## src/rtl/adc_square_shaper_pkg.sv

```systemverilog
// rtl/adc_square_shaper_pkg.sv - shared types and helpers for the ADC square shaper
package adc_shaper_pkg;

  localparam int unsigned DEF_DATA_WIDTH = 12;

  typedef logic [DEF_DATA_WIDTH-1:0] sample_t;

  function automatic int unsigned win_log2(input int unsigned n);
    return $clog2(n);
  endfunction

  function automatic int unsigned acc_width(input int unsigned dw, input int unsigned win);
    return dw + win_log2(win);
  endfunction

  // Both helpers work one bit wider so the carry/borrow is visible before clamping.
  function automatic logic [31:0] sat_add(input logic [31:0] a, input logic [31:0] b,
                                          input logic [31:0] max_val);
    logic [32:0] s;
    s = {1'b0, a} + {1'b0, b};
    return (s > {1'b0, max_val}) ? max_val : s[31:0];
  endfunction

  function automatic logic [31:0] sat_sub(input logic [31:0] a, input logic [31:0] b);
    logic [32:0] d;
    d = {1'b0, a} - {1'b0, b};
    return d[32] ? 32'd0 : d[31:0];
  endfunction

endpackage

```

## src/rtl/adc_square_shaper_if.sv

```systemverilog
// rtl/adc_square_shaper_if.sv - sample stream in, shaped square and threshold out
interface adc_square_shaper_if #(
  parameter int DATA_WIDTH = 12
);
  logic                  adc_valid;
  logic [DATA_WIDTH-1:0] adc_data;
  logic                  square_out;
  logic                  edge_pulse;
  logic [DATA_WIDTH-1:0] thr;
  logic                  thr_valid;

  modport master (
    output adc_valid, adc_data,
    input  square_out, edge_pulse, thr, thr_valid
  );

  modport slave (
    input  adc_valid, adc_data,
    output square_out, edge_pulse, thr, thr_valid
  );
endinterface

```

## src/rtl/adc_square_shaper_window_mean.sv

```systemverilog
// rtl/adc_square_shaper_window_mean.sv - block average of AVG_WINDOW samples as threshold
module window_mean
  import adc_shaper_pkg::*;
#(
  parameter int DATA_WIDTH = 12,
  parameter int AVG_WINDOW = 1024
) (
  input  logic                  clk,
  input  logic                  rst_n,
  input  logic                  valid,
  input  logic [DATA_WIDTH-1:0] data,
  output logic [DATA_WIDTH-1:0] thr,
  output logic                  thr_valid
);

  localparam int LOG2W = win_log2(AVG_WINDOW);
  localparam int ACC_W = acc_width(DATA_WIDTH, AVG_WINDOW);

  logic [ACC_W-1:0] acc;
  logic [ACC_W-1:0] acc_sum;
  logic [LOG2W-1:0] cnt;

  assign acc_sum = acc + ACC_W'(data);

  // The mean is a plain shift of the final sum: truncation, no rounding.
  always_ff @(posedge clk or negedge rst_n) begin
    if (!rst_n) begin
      acc       <= '0;
      cnt       <= '0;
      thr       <= '0;
      thr_valid <= 1'b0;
    end else if (valid) begin
      if (cnt == LOG2W'(AVG_WINDOW - 1)) begin
        thr       <= acc_sum[ACC_W-1:LOG2W];
        thr_valid <= 1'b1;
        acc       <= '0;
        cnt       <= '0;
      end else begin
        acc <= acc_sum;
        cnt <= cnt + LOG2W'(1);
      end
    end
  end

endmodule

```

## src/rtl/adc_square_shaper.sv

```systemverilog
// rtl/adc_square_shaper.sv - hysteresis comparator and glitch filter producing a square wave
module adc_square_shaper
  import adc_shaper_pkg::*;
#(
  parameter int DATA_WIDTH = DEF_DATA_WIDTH,
  parameter int AVG_WINDOW = 1024,
  parameter int HYST       = 16,
  parameter int DEGLITCH   = 3
) (
  input  logic                clk,
  input  logic                rst_n,
  adc_square_shaper_if.slave  bus
);

  localparam int DG_W = (DEGLITCH > 1) ? $clog2(DEGLITCH) : 1;

  logic [DATA_WIDTH-1:0] thr_w;
  logic                  thr_valid_w;
  logic [DATA_WIDTH-1:0] hi, lo;
  logic                  cand;
  logic                  square_q, square_nxt;
  logic                  edge_q, edge_nxt;
  logic [DG_W-1:0]       dg_cnt, dg_nxt;

  window_mean #(
    .DATA_WIDTH (DATA_WIDTH),
    .AVG_WINDOW (AVG_WINDOW)
  ) u_window_mean (
    .clk       (clk),
    .rst_n     (rst_n),
    .valid     (bus.adc_valid),
    .data      (bus.adc_data),
    .thr       (thr_w),
    .thr_valid (thr_valid_w)
  );

  // Registered thr means the window-completing sample still compares against the old mean.
  always_comb begin
    hi   = DATA_WIDTH'(sat_add(32'(thr_w), 32'(HYST), 32'({DATA_WIDTH{1'b1}})));
    lo   = DATA_WIDTH'(sat_sub(32'(thr_w), 32'(HYST)));
    cand = square_q;
    if (bus.adc_data > hi) begin
      cand = 1'b1;
    end else if (bus.adc_data < lo) begin
      cand = 1'b0;
    end
  end

  always_comb begin
    square_nxt = square_q;
    dg_nxt     = dg_cnt;
    edge_nxt   = 1'b0;
    if (bus.adc_valid && thr_valid_w) begin
      if (cand != square_q) begin
        if (dg_cnt == DG_W'(DEGLITCH - 1)) begin
          square_nxt = ~square_q;
          dg_nxt     = '0;
          edge_nxt   = ~square_q;
        end else begin
          dg_nxt = dg_cnt + DG_W'(1);
        end
      end else begin
        dg_nxt = '0;
      end
    end
  end

  always_ff @(posedge clk or negedge rst_n) begin
    if (!rst_n) begin
      square_q <= 1'b0;
      edge_q   <= 1'b0;
      dg_cnt   <= '0;
    end else begin
      square_q <= square_nxt;
      edge_q   <= edge_nxt;
      dg_cnt   <= dg_nxt;
    end
  end

  assign bus.square_out = square_q;
  assign bus.edge_pulse = edge_q;
  assign bus.thr        = thr_w;
  assign bus.thr_valid  = thr_valid_w;

endmodule

```

## src/flat_wrapper.sv

```systemverilog
// flat-port wrapper written by rule: the top's interface ports become plain ports
module adc_square_shaper_flat import adc_shaper_pkg::*;
#(
  parameter int DATA_WIDTH = DEF_DATA_WIDTH,
  parameter int AVG_WINDOW = 1024,
  parameter int HYST       = 16,
  parameter int DEGLITCH   = 3
)
  (clk, rst_n, bus_adc_valid, bus_adc_data, bus_square_out, bus_edge_pulse, bus_thr, bus_thr_valid);
  adc_square_shaper_if #(.DATA_WIDTH(DATA_WIDTH)) bus_i ();
  input  logic clk;
  input  logic rst_n;
  input wire logic [$bits(bus_i.adc_valid)-1:0] bus_adc_valid;
  input wire logic [$bits(bus_i.adc_data)-1:0] bus_adc_data;
  output wire logic [$bits(bus_i.square_out)-1:0] bus_square_out;
  output wire logic [$bits(bus_i.edge_pulse)-1:0] bus_edge_pulse;
  output wire logic [$bits(bus_i.thr)-1:0] bus_thr;
  output wire logic [$bits(bus_i.thr_valid)-1:0] bus_thr_valid;
  assign bus_i.adc_valid = bus_adc_valid;
  assign bus_i.adc_data = bus_adc_data;
  assign bus_square_out = bus_i.square_out;
  assign bus_edge_pulse = bus_i.edge_pulse;
  assign bus_thr = bus_i.thr;
  assign bus_thr_valid = bus_i.thr_valid;
  adc_square_shaper #(.DATA_WIDTH(DATA_WIDTH), .AVG_WINDOW(AVG_WINDOW), .HYST(HYST), .DEGLITCH(DEGLITCH)) u_core (.clk(clk), .rst_n(rst_n), .bus(bus_i));
endmodule
```

## config.mk

```make
export PLATFORM = ihp-sg13g2
export DESIGN_NAME = adc_square_shaper_flat
export DESIGN_NICKNAME = d
export VERILOG_FILES = /design/src/rtl/adc_square_shaper_pkg.sv /design/src/rtl/adc_square_shaper_if.sv /design/src/rtl/adc_square_shaper_window_mean.sv /design/src/rtl/adc_square_shaper.sv /design/src/flat_wrapper.sv
export SDC_FILE = /design/constraint.sdc
export NUM_CORES = 1
export LEC_CHECK = 0
export BUFFER_PORTS_ARGS = -buffer_cell sg13g2_buf_4
export CORE_AREA = 25 25 143 146
export DETAILED_ROUTE_END_ITERATION = 8
export DIE_AREA = 0 0 168 171
export HOLD_SLACK_MARGIN = 0.15
export PLACE_DENSITY = 0.68
export SLEW_MARGIN = 20
export SYNTH_ARGS = -nofsm -noshare
export SYNTH_HDL_FRONTEND = slang
export SYNTH_SLANG_ARGS = --single-unit
```

## constraint.sdc

```tcl
create_clock -name clk -period 2 [get_ports clk]
set_clock_uncertainty 0.05 [all_clocks]
set_input_delay 0 -clock clk [delete_from_list [all_inputs] [get_ports clk]]
set_output_delay 0 -clock clk [all_outputs]
set_load 0.01 [all_outputs]
```

==> After elaboration in Yosys (flattened, before gate mapping) <==
Index checks and enable logic that the tools add are counted.
{ "word_totals": {"reg_bits": 49, "in_bits": 15, "out_inout_bits": 15} }
{ "op_classes": {"add_sub_neg": 5, "order_cmp": 3, "n_eq_ne": 3, "mux": 11, "n_bitwise": 1, "n_reduce_logical": 3} }
{ "op_table": {"columns": ["op", "count"], "rows": [
  ["two-way mux 12 bit", 2],
  ["adder 22 x 12 -> 22 bit", 1],
  ["two-way mux 22 bit", 1],
  ["adder 12 x 5 -> 13 bit, second input constant", 1],
  ["greater-than comparator 13 x 12 -> 1 bit, second input constant", 1],
  ["subtractor 12 x 5 -> 13 bit, second input constant", 1],
  ["greater-than comparator 12 bit", 1],
  ["less-than comparator 12 bit", 1],
  ["adder 10 x 1 -> 10 bit, second input constant", 1],
  ["equality test 10 bit, second input constant", 1],
  ["two-way mux 10 bit", 1],
  ["two-way mux 1 bit", 5],
  ["two-way mux 2 bit", 2],
  ["AND reduction 3 bit", 1],
  ["adder 2 x 1 -> 2 bit, second input constant", 1],
  ["equality test 2 bit, second input constant", 1],
  ["AND reduction 2 bit", 1],
  ["logical AND 1 bit", 1],
  ["!= test 1 bit", 1],
  ["inverter 1 bit", 1]
]} }

==> Depth between registers and ports, before layout <==
Gate-level depths: netlist of the first run.
{ "logic_depth": {"depth_word": 8, "mapped_depth": 12} }

==> Hierarchy <==
Synthesis of the first run repeated with hierarchy kept, for this count alone.
{ "unflattened": {"hier_cells": 526, "hier_area_um2": 7284.4} }
{ "by_module_without_submodules": {"columns": ["module", "instances", "cells_per_inst", "area_each_um2", "seq_area_each_um2"], "rows": [
  ["window_mean", 1, 325, 5103.8, 2204.5],
  ["adc_square_shaper", 1, 201, 2180.6, 196.0]
]} }

==> Least setup slack after synthesis of the first run <==
No wires, ideal clock.
{ "synth_timing": {"path_type": "register to register", "startpoint": "reg u_core.u_window_mean.thr[7]", "endpoint": "reg u_core.dg_cnt[1]", "arrival_time_ns": 1.459, "t_required_ns": 1.826, "setup_slack_ns": 0.367, "path_stages_with_launch": 13, "path_cell_list": "dfrbpq_1 -> buf_4 -> and4_1 -> buf_2 -> nand3_1 -> buf_4 -> o21ai_1 -> a221oi_1 -> or3_1 -> a221oi_1 -> o21ai_1 -> a21oi_1 -> o21ai_1"} }
{ "synth_between": {"elab_chain_cells": 7, "word_cells_on_any_way": 11} }
{ "synth_lines": {"columns": ["item", "line_no", "source"], "rows": [
  ["from (decl)", "adc_square_shaper_window_mean.sv:12", "output logic [DATA_WIDTH-1:0] thr,"],
  ["from (signal assigned)", "adc_square_shaper_window_mean.sv:34", "thr <= acc_sum[ACC_W-1:LOG2W];"],
  ["adder 12 x 5 -> 13 bit or subtractor 12 x 5 -> 13 bit (tied branches)", "adc_square_shaper_pkg.sv:20, adc_square_shaper_pkg.sv:26", null],
  ["greater-than comparator 13 x 12 -> 1 bit or two-way mux 12 bit (tied branches)", "adc_square_shaper_pkg.sv:21, adc_square_shaper_pkg.sv:27", null],
  ["two-way mux 12 bit or less-than comparator 12 bit (tied branches)", "adc_square_shaper_pkg.sv:21, adc_square_shaper.sv:44", null],
  ["greater-than comparator 12 bit or two-way mux 1 bit (tied branches)", "adc_square_shaper.sv:42, adc_square_shaper.sv:44", null],
  ["two-way mux 1 bit *", "adc_square_shaper.sv:42", "if (bus.adc_data > hi) begin"],
  ["!= test 1 bit *", "adc_square_shaper.sv:54", "if (cand != square_q) begin"],
  ["two-way mux 2 bit *", "adc_square_shaper.sv:54", null],
  ["to (signal assigned)", "adc_square_shaper.sv:76", "dg_cnt <= dg_nxt;"],
  ["to (decl)", "adc_square_shaper.sv:23", "logic [DG_W-1:0] dg_cnt, dg_nxt;"]
]} }
Every way passes the cells marked *; elsewhere a longest branch is shown, timed or not.
A chain may end at the register's enable or synchronous reset.

==> Worst setup path after layout of the first run <==
{ "layout_timing": {"startpoint": "reg u_core.u_window_mean.acc[3]", "endpoint": "reg u_core.u_window_mean.thr[7]"} }
{ "layout_between": {"elab_chain_cells": 1} }
{ "layout_lines": {"columns": ["item", "line_no", "source"], "rows": [
  ["from (decl)", "adc_square_shaper_window_mean.sv:19", "logic [ACC_W-1:0] acc;"],
  ["from (signal assigned)", "adc_square_shaper_window_mean.sv:39", "acc <= acc_sum;"],
  ["adder 22 x 12 -> 22 bit", "adc_square_shaper_window_mean.sv:23", "assign acc_sum = acc + ACC_W'(data);"]
]} }
No other way between the ends.

==> results of run 1 <==
## how the worst max path moves through the flow
stage                                                  startpoint                                 endpoint  slack [ns]  depth (start not counted)
after floorplan           u_core.u_window_mean.thr[7]$_DFFE_PN0P_             u_core.dg_cnt[1]$_DFFE_PN0P_        0.37                         12
after global placement    u_core.u_window_mean.thr[4]$_DFFE_PN0P_             u_core.dg_cnt[1]$_DFFE_PN0P_        0.19                         11
after detailed placement  u_core.u_window_mean.thr[4]$_DFFE_PN0P_             u_core.dg_cnt[0]$_DFFE_PN0P_        0.18                         11
after CTS                 u_core.u_window_mean.acc[3]$_DFFE_PN0P_  u_core.u_window_mean.thr[7]$_DFFE_PN0P_        0.16                          9
after global routing      u_core.u_window_mean.thr[5]$_DFFE_PN0P_             u_core.dg_cnt[0]$_DFFE_PN0P_      0.0009                         11
final                     u_core.u_window_mean.acc[3]$_DFFE_PN0P_  u_core.u_window_mean.thr[7]$_DFFE_PN0P_        0.15                          9
## flip-flops by register name (all words and copies together), names as in the netlist
register	flops
u_core.dg_cnt	2
u_core.u_window_mean.thr_valid	1
u_core.bus.edge_pulse	1
u_core.u_window_mean.thr	12
u_core.u_window_mean.cnt	10
u_core.u_window_mean.acc	22
u_core.bus.square_out	1
## cells in the final DEF, fill, tap and decap left out, drive strengths merged
cell	count
nor3	13
inv	31
a21oi	32
nor2b	9
nand2	65
a21o	14
and4	3
nor2	35
nor4	5
and2	16
and3	8
a22oi	12
or4	2
nand2b	11
or2	7
xor2	12
buf	86
nand3b	7
xnor2	32
nand4	9
nand3	11
dfrbpq	49
dlygate4sd3	11
o21ai	72
a221oi	11
or3	5
## metal layers
metal / part of all wire / global-route usage
Metal5: 0 / 0
Metal4: 0.024 / 0
Metal3: 0.43 / 0.09214
Metal2: 0.55 / 0.1654
## cells by family (layout without fill, tap and decap cells)
group / Yosys count / count (layout) / synth area share
AO/OA/AOI/OAI: 141 / 141 / 0.2083
XOR/XNOR: 44 / 44 / 0.09390
buffers and inverters: 68 / 128 / 0.07763
flip-flops: 49 / 49 / 0.3529
AND/OR/NAND/NOR: 206 / 206 / 0.2673
## critical path: stages (launching register included)
cell and delay [ns]:
dfrbpq_1 0.27, o21ai_1 0.10, a221oi_1 0.25, and3_1 0.19, a22oi_1 0.10, or3_1 0.20, a21o_1 0.20, nor2_1 0.13
xnor2_1 0.13, o21ai_1 0.11
## final cells by class
class / count / area share
clock buffers: 9 / 0.01736
clock inverters: 7 / 0.005063
inverters: 24 / 0.01736
multi-input cells: 391 / 0.5147
flip-flops and latches: 49 / 0.3189
repair buffers: 88 / 0.1266
## power by group through the flow
stage / logic [mW] / registers (mW) / clock network (mW)
after floorplan: 0.564 / 1.74 / 0
after global placement: 0.646 / 1.79 / 0
after detailed placement: 0.667 / 1.80 / 0
after CTS: 0.686 / 1.78 / 0.414
after global routing: 0.764 / 1.80 / 0.446
final: 0.685 / 1.78 / 0.406
## timing repair
item	CTS	global route
setup buffers	0	1
hold endpoints to repair	35	0
endpoints found under the setup margin	0	2
resized for setup	0	1
hold buffers	11	0
==> out/results.tsv, run 1 <==
stage	metric	value	unit
global_route	antenna_found_initial	0	
power	power_leakage	419.7	nW
global_route	grt_start_max_net_pins	9	
cells_and_area	multi_input_area	3874	µm²
sta	setup_viol	0	
critical_path	crit_arrival	1.91	ns
global_route	grt_pass1_vias	3432	
detailed_routing	routed_wl	13.23	mm
sta	fin_ws	0.1460	ns
critical_path	crit_path_start_kind	flip-flop	
sta	fin_crit_sh	0.9270	
floorplan	start_util	0.4956	
clock_tree	clock_path_buffers	2	
floorplan	tapCellCount	0	
logic_synthesis	synth_most_common_cell	o21ai_1	
power	p_sw_frac	0.2659	
critical_path	cp-end-kind	flip-flop	
sta	fmax	0.5394	GHz
global_route	gr-total-overflow	0	
global_route	track_usage	0.06213	
cells_and_area	final_nets	578	
critical_path	worstReg2RegStart	u_core.u_window_mean.acc[3]$_DFFE_PN0P_	
clock_tree	cts_buffers	9	
cells_and_area	finish.utilization	0.5484	
logic_synthesis	yosysWarnings	1	
critical_path	crit_fanout	8	
hold_path	min_path_type	input port to flip-flop	
power	finalPower	2.872	mW
clock_tree	path_clk_slew	0.05	ns
sta	layout_min_cycle_time	1.854	ns
logic_synthesis	synth_top_area_share	0.3529	
cells_and_area	fin_area	7526	µm²
floorplan	core	13720	µm²
logic_synthesis	synth_seq_cells	49	
sta	relSlewSlack	0.8368	
power	ir_drop	8.290	mV
detailed_routing	ant_nets	0	
global_route	grt_pass1_wl	20.89	mm
detailed_routing	wl_per_cell	23.29	µm
logic_synthesis	syn_nets	523	
detailed_routing	wl_metal2	7.277	mm
run_status	outcome	completed	
place	place_ws	0.1782	ns
logic_synthesis	ys_top_cells_by_area	dfrbpq_1 (35%), o21ai_1 (9.6%), nand2_1 (6.9%)	
logic_synthesis	synth_seq_area_share	0.3529	
floorplan	dieHeight	171	µm
power	internal-power	2.108	mW
floorplan	fp.dieW	168	µm
critical_path	crit_type	flip-flop to flip-flop	
sta	rsz0062_at_grt	no	
power	seqPwrFrac	0.620	
detailed_routing	dr_wl_metal4	312	µm
critical_path	ff2ff_setup_slack	0.15	ns
logic_synthesis	synth_cell_types	31	
detailed_routing	dr.pass1.iters	4	
logic_synthesis	synth_commonest_cells	o21ai_1 (72), nand2_1 (65), dfrbpq_1 (49), nor2_1 (34), xnor2_1 (32)	
critical_path	required	2.05	ns
sta	hold_viol	0	
floorplan	ios	30	
cells_and_area	fin_cells	568	
power	p_clk_frac	0.141	
cells_and_area	fillers	813	
cells_and_area	antennaDiodeCount	0	
detailed_routing	drt_iter0_markers	252	
job	drv_cap	0	
sta	timing.hold.ws	0.1916	ns
hold_path	hold_depth	6	
sta	slew_viol_final	0	
floorplan	die_area	28730	µm²
detailed_routing	vias_per_cell	6.379	
logic_synthesis	synth_ff_type	dfrbpq_1	
hold_path	min_to	u_core.u_window_mean.acc[3]$_DFFE_PN0P_	
power	p_per_area	381.6	nW/µm²
place	placed_cells	540	
cells_and_area	drive_gt1_frac	0.07570	
logic_synthesis	synth.avg_cell_area	13.39	µm²
sta	tns	0	ns
sta	drv_fanout	0	
detailed_routing	route.metal3.wl	5.640	mm
place	placed_area	7169	µm²
sta	worstMarginPinSlew	0.4093	ns
critical_path	r2r_end	u_core.u_window_mean.thr[7]$_DFFE_PN0P_	
power	switchingPower	0.7636	mW
place	gp_congestion	0.4878	
logic_synthesis	syn-instance-count	508	
power	pwr-share-comb	0.238	
logic_synthesis	synth_top_cell_by_area	dfrbpq_1	
clock_tree	htreeDepth	3	
logic_synthesis	synth_area	6802	µm²
cells_and_area	synthToLayoutAreaGrowth	10.64	%
clock_tree	root_buffer	buf_4	
place	hpwl	10.56	mm
detailed_routing	num_vias	3623	
clock_tree	insertion_delay	0.23	ns
hold_path	hp-start	bus_adc_data[2]	
place	io_buffers	29	
clock_tree	cts_sinks	49	
clock_tree	cts_tree	built	
detailed_routing	drcViolationCount	0	
cells_and_area	regArea	2400	µm²
floorplan	rows	31	
critical_path	reg2reg_depth	9	
Note: power is estimated with default switching activity, not from simulation.
==> inputs of run 2 (changes only) <==
--- a/config.mk
+++ b/config.mk
@@ -5,12 +5,12 @@
 export SDC_FILE = /design/constraint.sdc
 export NUM_CORES = 1
 export LEC_CHECK = 0
-export BUFFER_PORTS_ARGS = -buffer_cell sg13g2_buf_4
 export CORE_AREA = 25 25 143 146
 export DETAILED_ROUTE_END_ITERATION = 8
 export DIE_AREA = 0 0 168 171
+export DONT_BUFFER_PORTS = 1
 export HOLD_SLACK_MARGIN = 0.15
-export PLACE_DENSITY = 0.68
+export PLACE_DENSITY = 0.65
 export SLEW_MARGIN = 20
 export SYNTH_ARGS = -nofsm -noshare
 export SYNTH_HDL_FRONTEND = slang
==> constraint.sdc (replaced) <==
create_clock -name clk -period 1.9 [get_ports clk]
set_clock_uncertainty 0.05 [all_clocks]
set_input_delay 0 -clock clk [delete_from_list [all_inputs] [get_ports clk]]
set_output_delay 0 -clock clk [all_outputs]
set_load 0.01 [all_outputs]
==> run 2 against run 1 <==
  * Worst hold slack got worse by 0.025 ns
  * Core utilization decreased by 1.7 points
  * Via count increased by 1.0%
  * Setup slack got worse by 0.016 ns
  * Highest routed layer is now Metal5
==> out/results.tsv, run 2 (synthesized netlist as in run 1, its figures left out) <==
stage	metric	value	unit	change
sta	fmax	0.5651	GHz	was 0.5394 GHz
critical_path	crit_cells	11		was 9
global_route	gr-total-overflow	0		unchanged
critical_path	slowest_delay	0.22	ns	was 0.27 ns
detailed_routing	wl_per_cell	25.83	µm	was 23.29 µm
critical_path	crit_path_start_kind	flip-flop		unchanged
global_route	grt_start_max_net_pins	50		was 9
sta	drv_fanout	0		unchanged
cells_and_area	top_regs	u_core.u_window_mean.acc x22, u_core.u_window_mean.thr x12, u_core.u_window_mean.cnt x10		unchanged
power	power_leakage	432.7	nW	was 419.7 nW
floorplan	core	13720	µm²	unchanged
critical_path	crit_arrival	1.83	ns	was 1.91 ns
sta	rsz0062_at_grt	no		unchanged
run_status	outcome	completed		unchanged
critical_path	crit_type	flip-flop to flip-flop		unchanged
critical_path	worstReg2RegStart	u_core.u_window_mean.thr[4]$_DFFE_PN0P_		was u_core.u_window_mean.acc[3]$_DFFE_PN0P_
power	ir_drop	5.134	mV	was 8.290 mV
hold_path	min_path_type	input port to flip-flop		unchanged
floorplan	rows	31		unchanged
sta	relSlewSlack	0.8553		was 0.8368
floorplan	die_area	28730	µm²	unchanged
clock_tree	insertion_delay	0.23	ns	about the same
detailed_routing	vias_per_cell	6.644		was 6.379
clock_tree	cts_buffers	9		unchanged
critical_path	crit_path_start	u_core.u_window_mean.thr[4]$_DFFE_PN0P_		was u_core.u_window_mean.acc[3]$_DFFE_PN0P_
detailed_routing	num_vias	3661		was 3,623
job	drv_cap	0		unchanged
critical_path	crit_buf_inv	3		was 0
critical_path	crit_family	compound AO/OA/AOI/OAI gates		unchanged
hold_path	hp-start	bus_adc_data[10]		was bus_adc_data[2]
floorplan	dieHeight	171	µm	unchanged
global_route	grt_pass1_vias	3434		was 3,432
critical_path	reg2reg_depth	11		was 9
cells_and_area	final_cell_mix	o21ai_1 (72), nand2_1 (65), dfrbpq_1 (48)		was o21ai_1 (72), nand2_1 (65), dfrbpq_1 (49)
cells_and_area	final_common_cell	o21ai_1		unchanged
clock_tree	cts_sinks	49		unchanged
cells_and_area	largest_register	u_core.u_window_mean.acc		unchanged
clock_tree	htreeDepth	3		unchanged
global_route	grt_pass1_wl	21.54	mm	was 20.89 mm
floorplan	tapCellCount	0		unchanged
cells_and_area	drive_gt1_frac	0.03993		was 0.07570
detailed_routing	dr.pass1.iters	4		unchanged
sta	tns	0	ns	unchanged
sta	slew_viol_final	0		unchanged
sta	hold_viol	0		unchanged
critical_path	ff2ff_setup_slack	0.13	ns	was 0.15 ns
detailed_routing	drt_iter0_markers	263		was 252
sta	timing.hold.ws	0.1664	ns	was 0.1916 ns
clock_tree	path_clk_slew	0.05	ns	about the same
critical_path	required	1.96	ns	was 2.05 ns
detailed_routing	drcViolationCount	0		unchanged
critical_path	crit_fanout	7		was 8
place	gp_congestion	0.4936		was 0.4878
cells_and_area	synthToLayoutAreaGrowth	7.202	%	was 10.64%
sta	fin_crit_sh	0.9314		was 0.9270
floorplan	ios	30		unchanged
power	p_per_area	419.7	nW/µm²	was 381.6 nW/µm²
sta	worstMarginPinSlew	0.3629	ns	was 0.4093 ns
clock_tree	clock_path_buffers	2		unchanged
clock_tree	root_buffer	buf_4		unchanged
clock_tree	cts_tree	built		unchanged
global_route	antenna_found_initial	0		unchanged
sta	setup_viol	0		unchanged
floorplan	start_util	0.4956		unchanged
detailed_routing	ant_nets	0		unchanged
global_route	track_usage	0.06420		was 0.06213
place	io_buffers	0		was 29
floorplan	fp.dieW	168	µm	unchanged
place	hpwl	9.878	mm	was 10.56 mm
hold_path	hold_depth	5		was 6
critical_path	r2r_end	u_core.bus.square_out$_DFFE_PN0P_		was u_core.u_window_mean.thr[7]$_DFFE_PN0P_
critical_path	cp-end-kind	flip-flop		unchanged
sta	layout_min_cycle_time	1.770	ns	was 1.854 ns
critical_path	cp_slowest_cell	dfrbpq_1		unchanged
cells_and_area	largest_reg_flops	22		unchanged
critical_path	worstPathCellList	buf_2 -> buf_2 -> inv_1 -> nor3_1 -> a21o_1 -> a221oi_1 -> and3_1 -> a221oi_1 -> o21ai_1 -> nand2_1 -> o21ai_1		was o21ai_1 -> a221oi_1 -> and3_1 -> a22oi_1 -> or3_1 -> a21o_1 -> nor2_1 -> xnor2_1 -> o21ai_1
detailed_routing	routed_wl	14.23	mm	was 13.23 mm
hold_path	min_to	u_core.u_window_mean.acc[11]$_DFFE_PN0P_		was u_core.u_window_mean.acc[3]$_DFFE_PN0P_
cells_and_area	final_nets	561		was 578
cells_and_area	antennaDiodeCount	0		unchanged
-- run 2: per-stage QoR --
step           power [mW]    util  instances  instance area [µm²]  worst slack [ns]
6_report            3.060  0.5313        551                 7292            0.1303
5_1_grt             3.222  0.5313        551                 7292          0.005322
4_1_cts             3.051  0.5202        534                 7140           0.04393
3_5_place_dp        2.520  0.4865        500                 6677           0.08764
3_3_place_gp        2.493  0.4865        500                 6677            0.1225
2_1_floorplan       2.425       -        508                 6802            0.2670
-- run 2: final cells by class --
cell class                 instances  area [µm²]
clock inverter                     7       38.10
sequential                        49        2402
fill                             793        6432
timing repair buffer              71       707.6
inverter                          24       130.6
clock buffer                       9       130.6
multi-input combinational        391        3883
-- run 2: worst max-delay path by stage --
stage / end
2_1_floorplan: u_core.dg_cnt[1]$_DFFE_PN0P_
3_3_place_gp: u_core.u_window_mean.thr[7]$_DFFE_PN0P_
3_5_place_dp: u_core.u_window_mean.thr[11]$_DFFE_PN0P_
4_1_cts: u_core.u_window_mean.acc[20]$_DFFE_PN0P_
5_1_grt: u_core.u_window_mean.acc[5]$_DFFE_PN0P_
6_report: u_core.bus.square_out$_DFFE_PN0P_
-- run 2: worst reg2reg max path, stage delays in order (launching register included) --
cell      delay, ns
dfrbpq_1       0.22
buf_2          0.12
buf_2          0.11
inv_1          0.08
nor3_1         0.06
a21o_1         0.11
a221oi_1       0.22
and3_1         0.17
a221oi_1       0.11
o21ai_1        0.20
nand2_1        0.11
o21ai_1        0.10
-- run 2: metal layers --
| metal | track usage | vias to the layer above | routed length, µm |
|---|---|---|---|
| Metal1 | - | 1856 | - |
| Metal2 | 0.1605 | 1683 | 7121 |
| Metal3 | 0.1026 | 119 | 6472 |
| Metal4 | 0.0006357 | 3 | 629 |
| Metal5 | 0 | - | 9 |
-- run 2: power by group --
group	switching, mW	total, mW	internal, mW
Sequential	0.172	1.88	1.71
Combinational	0.384	0.751	0.367
Clock	0.245	0.431	0.186
-- run 2: repair_timing --
item | in CTS | in global routing
hold buffers | 18 | 0
gates resized for setup | 0 | 7
setup buffers | 0 | 4
setup endpoints to repair | 0 | 16
endpoints found under the hold margin | 91 | 0
==> inputs of run 3 (changes only) <==
--- a/config.mk
+++ b/config.mk
@@ -5,13 +5,13 @@
 export SDC_FILE = /design/constraint.sdc
 export NUM_CORES = 1
 export LEC_CHECK = 0
-export CORE_AREA = 25 25 143 146
+export ABC_AREA = 1
+export CORE_AREA = 25 25 134 137
 export DETAILED_ROUTE_END_ITERATION = 8
-export DIE_AREA = 0 0 168 171
+export DIE_AREA = 0 0 159 162
 export DONT_BUFFER_PORTS = 1
 export HOLD_SLACK_MARGIN = 0.15
-export PLACE_DENSITY = 0.65
-export SLEW_MARGIN = 20
+export PLACE_DENSITY = 0.66
 export SYNTH_ARGS = -nofsm -noshare
 export SYNTH_HDL_FRONTEND = slang
 export SYNTH_SLANG_ARGS = --single-unit
==> run 3 against run 2 <==
  * Critical path type unchanged
  * Sequential share of layout area rose by 2.7 points
  * Critical endpoint is now u_core.u_window_mean.acc[2]$_DFFE_PN0P_
  * First-iteration DRC count fell by 19%
  * Non-clock buffer count rose by 7
  * Wire length fell by 18%
==> out/results.tsv, run 3 <==
stage	metric	value	unit	change
power	p_per_area	476.3	nW/µm²	was 419.7 nW/µm²
global_route	grt_pass1_wl	17.88	mm	was 21.54 mm
critical_path	crit_fanout	2		was 7
run_status	outcome	completed		unchanged
cells_and_area	largest_register	u_core.u_window_mean.acc		unchanged
critical_path	slowest_delay	0.20	ns	was 0.22 ns
logic_synthesis	ys_top_cells_by_area	dfrbpq_1 (41%), nand2_1 (14%), inv_1 (5.6%)		was dfrbpq_1 (35%), o21ai_1 (9.6%), nand2_1 (6.9%)
logic_synthesis	synthMuxAreaShare	0.009352		was 0
cells_and_area	antennaDiodeCount	0		unchanged
cells_and_area	drive_gt1_frac	0.07934		was 0.03993
sta	fmax	0.5391	GHz	was 0.5651 GHz
cells_and_area	final_common_cell	nand2_1		was o21ai_1
sta	drv_fanout	0		unchanged
power	power_leakage	352.3	nW	was 432.7 nW
critical_path	reg2reg_depth	20		was 11
global_route	grt_pass1_vias	2921		was 3,434
detailed_routing	wl_metal2	6.553	mm	was 7.121 mm
critical_path	worstPathCellList	nand2_2 -> o21ai_1 -> buf_2 -> buf_1 -> buf_1 -> buf_1 -> buf_1 -> buf_1 -> buf_1 -> buf_1 -> buf_1 -> buf_1 -> buf_1 -> buf_1 -> buf_1 -> buf_1 -> buf_1 -> buf_1 -> xnor2_1 -> o21ai_1		was buf_2 -> buf_2 -> inv_1 -> nor3_1 -> a21o_1 -> a221oi_1 -> and3_1 -> a221oi_1 -> o21ai_1 -> nand2_1 -> o21ai_1
critical_path	required	1.95	ns	was 1.96 ns
logic_synthesis	syn_nets	470		was 523
global_route	track_usage	0.05938		was 0.06420
sta	fin_crit_sh	0.9763		was 0.9314
clock_tree	path_clk_slew	0.05	ns	about the same
sta	fin_ws	0.04506	ns	was 0.1303 ns
floorplan	tapCellCount	0		unchanged
critical_path	crit_path_start	u_core.u_window_mean.acc[0]$_DFFE_PN0P_		was u_core.u_window_mean.thr[4]$_DFFE_PN0P_
critical_path	cp-endpoint	u_core.u_window_mean.acc[2]$_DFFE_PN0P_		was u_core.bus.square_out$_DFFE_PN0P_
clock_tree	root_buffer	buf_4		unchanged
sta	layout_min_cycle_time	1.855	ns	was 1.770 ns
global_route	grt_start_max_net_pins	50		unchanged
cells_and_area	largest_reg_flops	22		unchanged
logic_synthesis	synth_xor_area_frac	0.06484		was 0.09390
global_route	antenna_found_initial	0		unchanged
detailed_routing	ant_nets	0		unchanged
hold_path	min_path_type	input port to flip-flop		unchanged
clock_tree	insertion_delay	0.24	ns	was 0.23 ns
cells_and_area	top_regs	u_core.u_window_mean.acc x22, u_core.u_window_mean.thr x12, u_core.u_window_mean.cnt x10		unchanged
global_route	gr-total-overflow	0		unchanged
logic_synthesis	synth_commonest_cells	nand2_1 (116), inv_1 (60), dfrbpq_1 (49), nor2_1 (45), o21ai_1 (36)		was o21ai_1 (72), nand2_1 (65), dfrbpq_1 (49), nor2_1 (34), xnor2_1 (32)
logic_synthesis	synth_top_cell_by_area	dfrbpq_1		unchanged
cells_and_area	final_nets	552		was 561
logic_synthesis	synth_area	5821	µm²	was 6802 µm²
clock_tree	clock_path_buffers	2		unchanged
critical_path	cp_slowest_cell	dfrbpq_2		was dfrbpq_1
cells_and_area	final_cell_mix	nand2_1 (108), inv_1 (67), buf_1 (57)		was o21ai_1 (72), nand2_1 (65), dfrbpq_1 (48)
critical_path	crit_type	flip-flop to flip-flop		unchanged
floorplan	start_util	0.4895		was 0.4956
sta	hold_viol	0		unchanged
detailed_routing	vias_per_cell	5.777		was 6.644
floorplan	dieHeight	162	µm	was 171 µm
floorplan	ios	30		unchanged
critical_path	r2r_end	u_core.u_window_mean.acc[2]$_DFFE_PN0P_		was u_core.bus.square_out$_DFFE_PN0P_
detailed_routing	dr_wl_metal4	453	µm	was 629 µm
sta	timing.hold.ws	0.1645	ns	was 0.1664 ns
detailed_routing	route.metal3.wl	4.638	mm	was 6.472 mm
detailed_routing	num_vias	3131		was 3,661
sta	rsz0062_at_grt	yes		was no
power	ir_drop	5.343	mV	was 5.134 mV
place	place_ws	0.03819	ns	was 0.08764 ns
logic_synthesis	synth_comb_area_leader	simple AND/OR/NAND/NOR gates		unchanged
cells_and_area	fin_area	6737	µm²	was 7292 µm²
clock_tree	htreeDepth	3		unchanged
clock_tree	cts_tree	built		unchanged
sta	tns	0	ns	unchanged
detailed_routing	drcViolationCount	0		unchanged
sta	slew_viol_final	0		unchanged
logic_synthesis	synth_top_area_share	0.4124		was 0.3529
critical_path	crit_arrival	1.91	ns	was 1.83 ns
logic_synthesis	synth_most_common_cell	nand2_1		was o21ai_1
critical_path	ff2ff_setup_slack	0.05	ns	was 0.13 ns
clock_tree	cts_sinks	49		unchanged
logic_synthesis	synth.avg_cell_area	12.79	µm²	was 13.39 µm²
critical_path	crit_buf_inv	16		was 3
logic_synthesis	syn-instance-count	455		was 508
place	hpwl	8.002	mm	was 9.878 mm
logic_synthesis	synth_cell_types	26		was 31
floorplan	rows	29		was 31
detailed_routing	wl_per_cell	21.49	µm	was 25.83 µm
floorplan	fp.dieW	159	µm	was 168 µm
logic_synthesis	synth_seq_cells	49		unchanged
detailed_routing	routed_wl	11.65	mm	was 14.23 mm
critical_path	crit_cells	20		was 11
detailed_routing	drt_iter0_markers	214		was 263
logic_synthesis	synthSimpleGateAreaFrac	0.3407		was 0.2673
logic_synthesis	yosysWarnings	1		unchanged
place	placed_area	5879	µm²	was 6677 µm²
logic_synthesis	synth_seq_area_share	0.4124		was 0.3529
critical_path	cp-end-kind	flip-flop		unchanged
logic_synthesis	synth-compound-area-share	0.1032		was 0.2083
critical_path	crit_path_start_kind	flip-flop		unchanged
sta	setup_viol	0		unchanged
place	gp_congestion	0.4482		was 0.4936
cells_and_area	fillers	675		was 793
job	drv_cap	0		unchanged
floorplan	core	11890	µm²	was 13,720 µm²
detailed_routing	dr.pass1.iters	4		unchanged
critical_path	crit_family	buffers and inverters		was compound AO/OA/AOI/OAI gates
critical_path	worstReg2RegStart	u_core.u_window_mean.acc[0]$_DFFE_PN0P_		was u_core.u_window_mean.thr[4]$_DFFE_PN0P_
sta	relSlewSlack	0.8639		was 0.8553
clock_tree	cts_buffers	9		unchanged
logic_synthesis	synth_ff_type	dfrbpq_1		unchanged
sta	worstMarginPinSlew	0.3413	ns	was 0.3629 ns
place	io_buffers	0		unchanged
critical_path	cpMostUsedCell	buf_1		
floorplan	die_area	25760	µm²	was 28,730 µm²
cells_and_area	finish.utilization	0.5665		was 0.5313
cells_and_area	synthToLayoutAreaGrowth	15.74	%	was 7.202%
run 3: power by group:
group          internal, mW  total [mW]  switching [mW]
combinational         0.413       0.895           0.482
clock                 0.186       0.431           0.245
sequential             1.75        1.88           0.134
total                  2.35        3.21           0.861
run 3: worst register-to-register path, stage delays in order (launching register included):
cell	delay [ns]
dfrbpq_2	0.20
nand2_2	0.06
o21ai_1	0.13
buf_2	0.11
buf_1	0.07
buf_1	0.07
buf_1	0.06
buf_1	0.07
buf_1	0.07
buf_1	0.06
buf_1	0.07
buf_1	0.06
buf_1	0.07
buf_1	0.07
buf_1	0.06
buf_1	0.06
buf_1	0.07
buf_1	0.07
buf_1	0.07
xnor2_1	0.06
o21ai_1	0.10
run 3: repair_timing:
action / CTS / global route
hold endpoints to repair: 85 / 0
hold buffers: 18 / 0
setup endpoints to repair: 0 / 26
setup buffers: 0 / 32
gates resized for setup: 0 / 20
run 3: how the worst min path moves through the flow:
stage | cells after the start | start | slack, ns | to
floorplan | 0 | rst_n | 0.05 | u_core.bus.edge_pulse$_DFF_PN0_
global placement | 1 | bus_adc_valid | 0.05 | u_core.u_window_mean.cnt[0]$_DFFE_PN0P_
detailed placement | 1 | bus_adc_valid | 0.05 | u_core.u_window_mean.cnt[0]$_DFFE_PN0P_
CTS | 10 | bus_adc_data[10] | 0.16 | u_core.bus.square_out$_DFFE_PN0P_
global route | 6 | bus_adc_data[11] | 0.19 | u_core.bus.square_out$_DFFE_PN0P_
finish | 10 | bus_adc_data[10] | 0.16 | u_core.bus.square_out$_DFFE_PN0P_
run 3: cell type report:
cell class | count | area [µm²] | share of cell area
flip-flops and latches | 49 | 2404 | 0.3569
clock buffers | 9 | 130.6 | 0.01939
clock inverters | 7 | 38.10 | 0.005656
multi-input cells | 338 | 3079 | 0.4570
repair buffers | 78 | 747.5 | 0.1110
inverters | 61 | 337.5 | 0.05009
run 3: kinds of logic (layout without fill, tap and decap cells):
family,after synthesis,in the layout
buffers and inverters,68,155
multiplexers,3,3
AO/OA/AOI/OAI,64,64
flip-flops,49,49
AND/OR/NAND/NOR,245,245
XOR/XNOR,26,26
run 3: layer usage:
layer	track usage	share of wire	vias to the layer above
Metal5	0	0	-
Metal4	0	0.039	0
Metal3	0.08630	0.40	71
Metal2	0.1603	0.56	1408
Metal1	-	-	1652
run 3: through the flow:
step	power (mW)	instances
3_5_place_dp	2.592	465
3_3_place_gp	2.572	465
6_report	3.209	542
5_1_grt	3.404	542
4_1_cts	3.120	499
2_1_floorplan	2.437	455
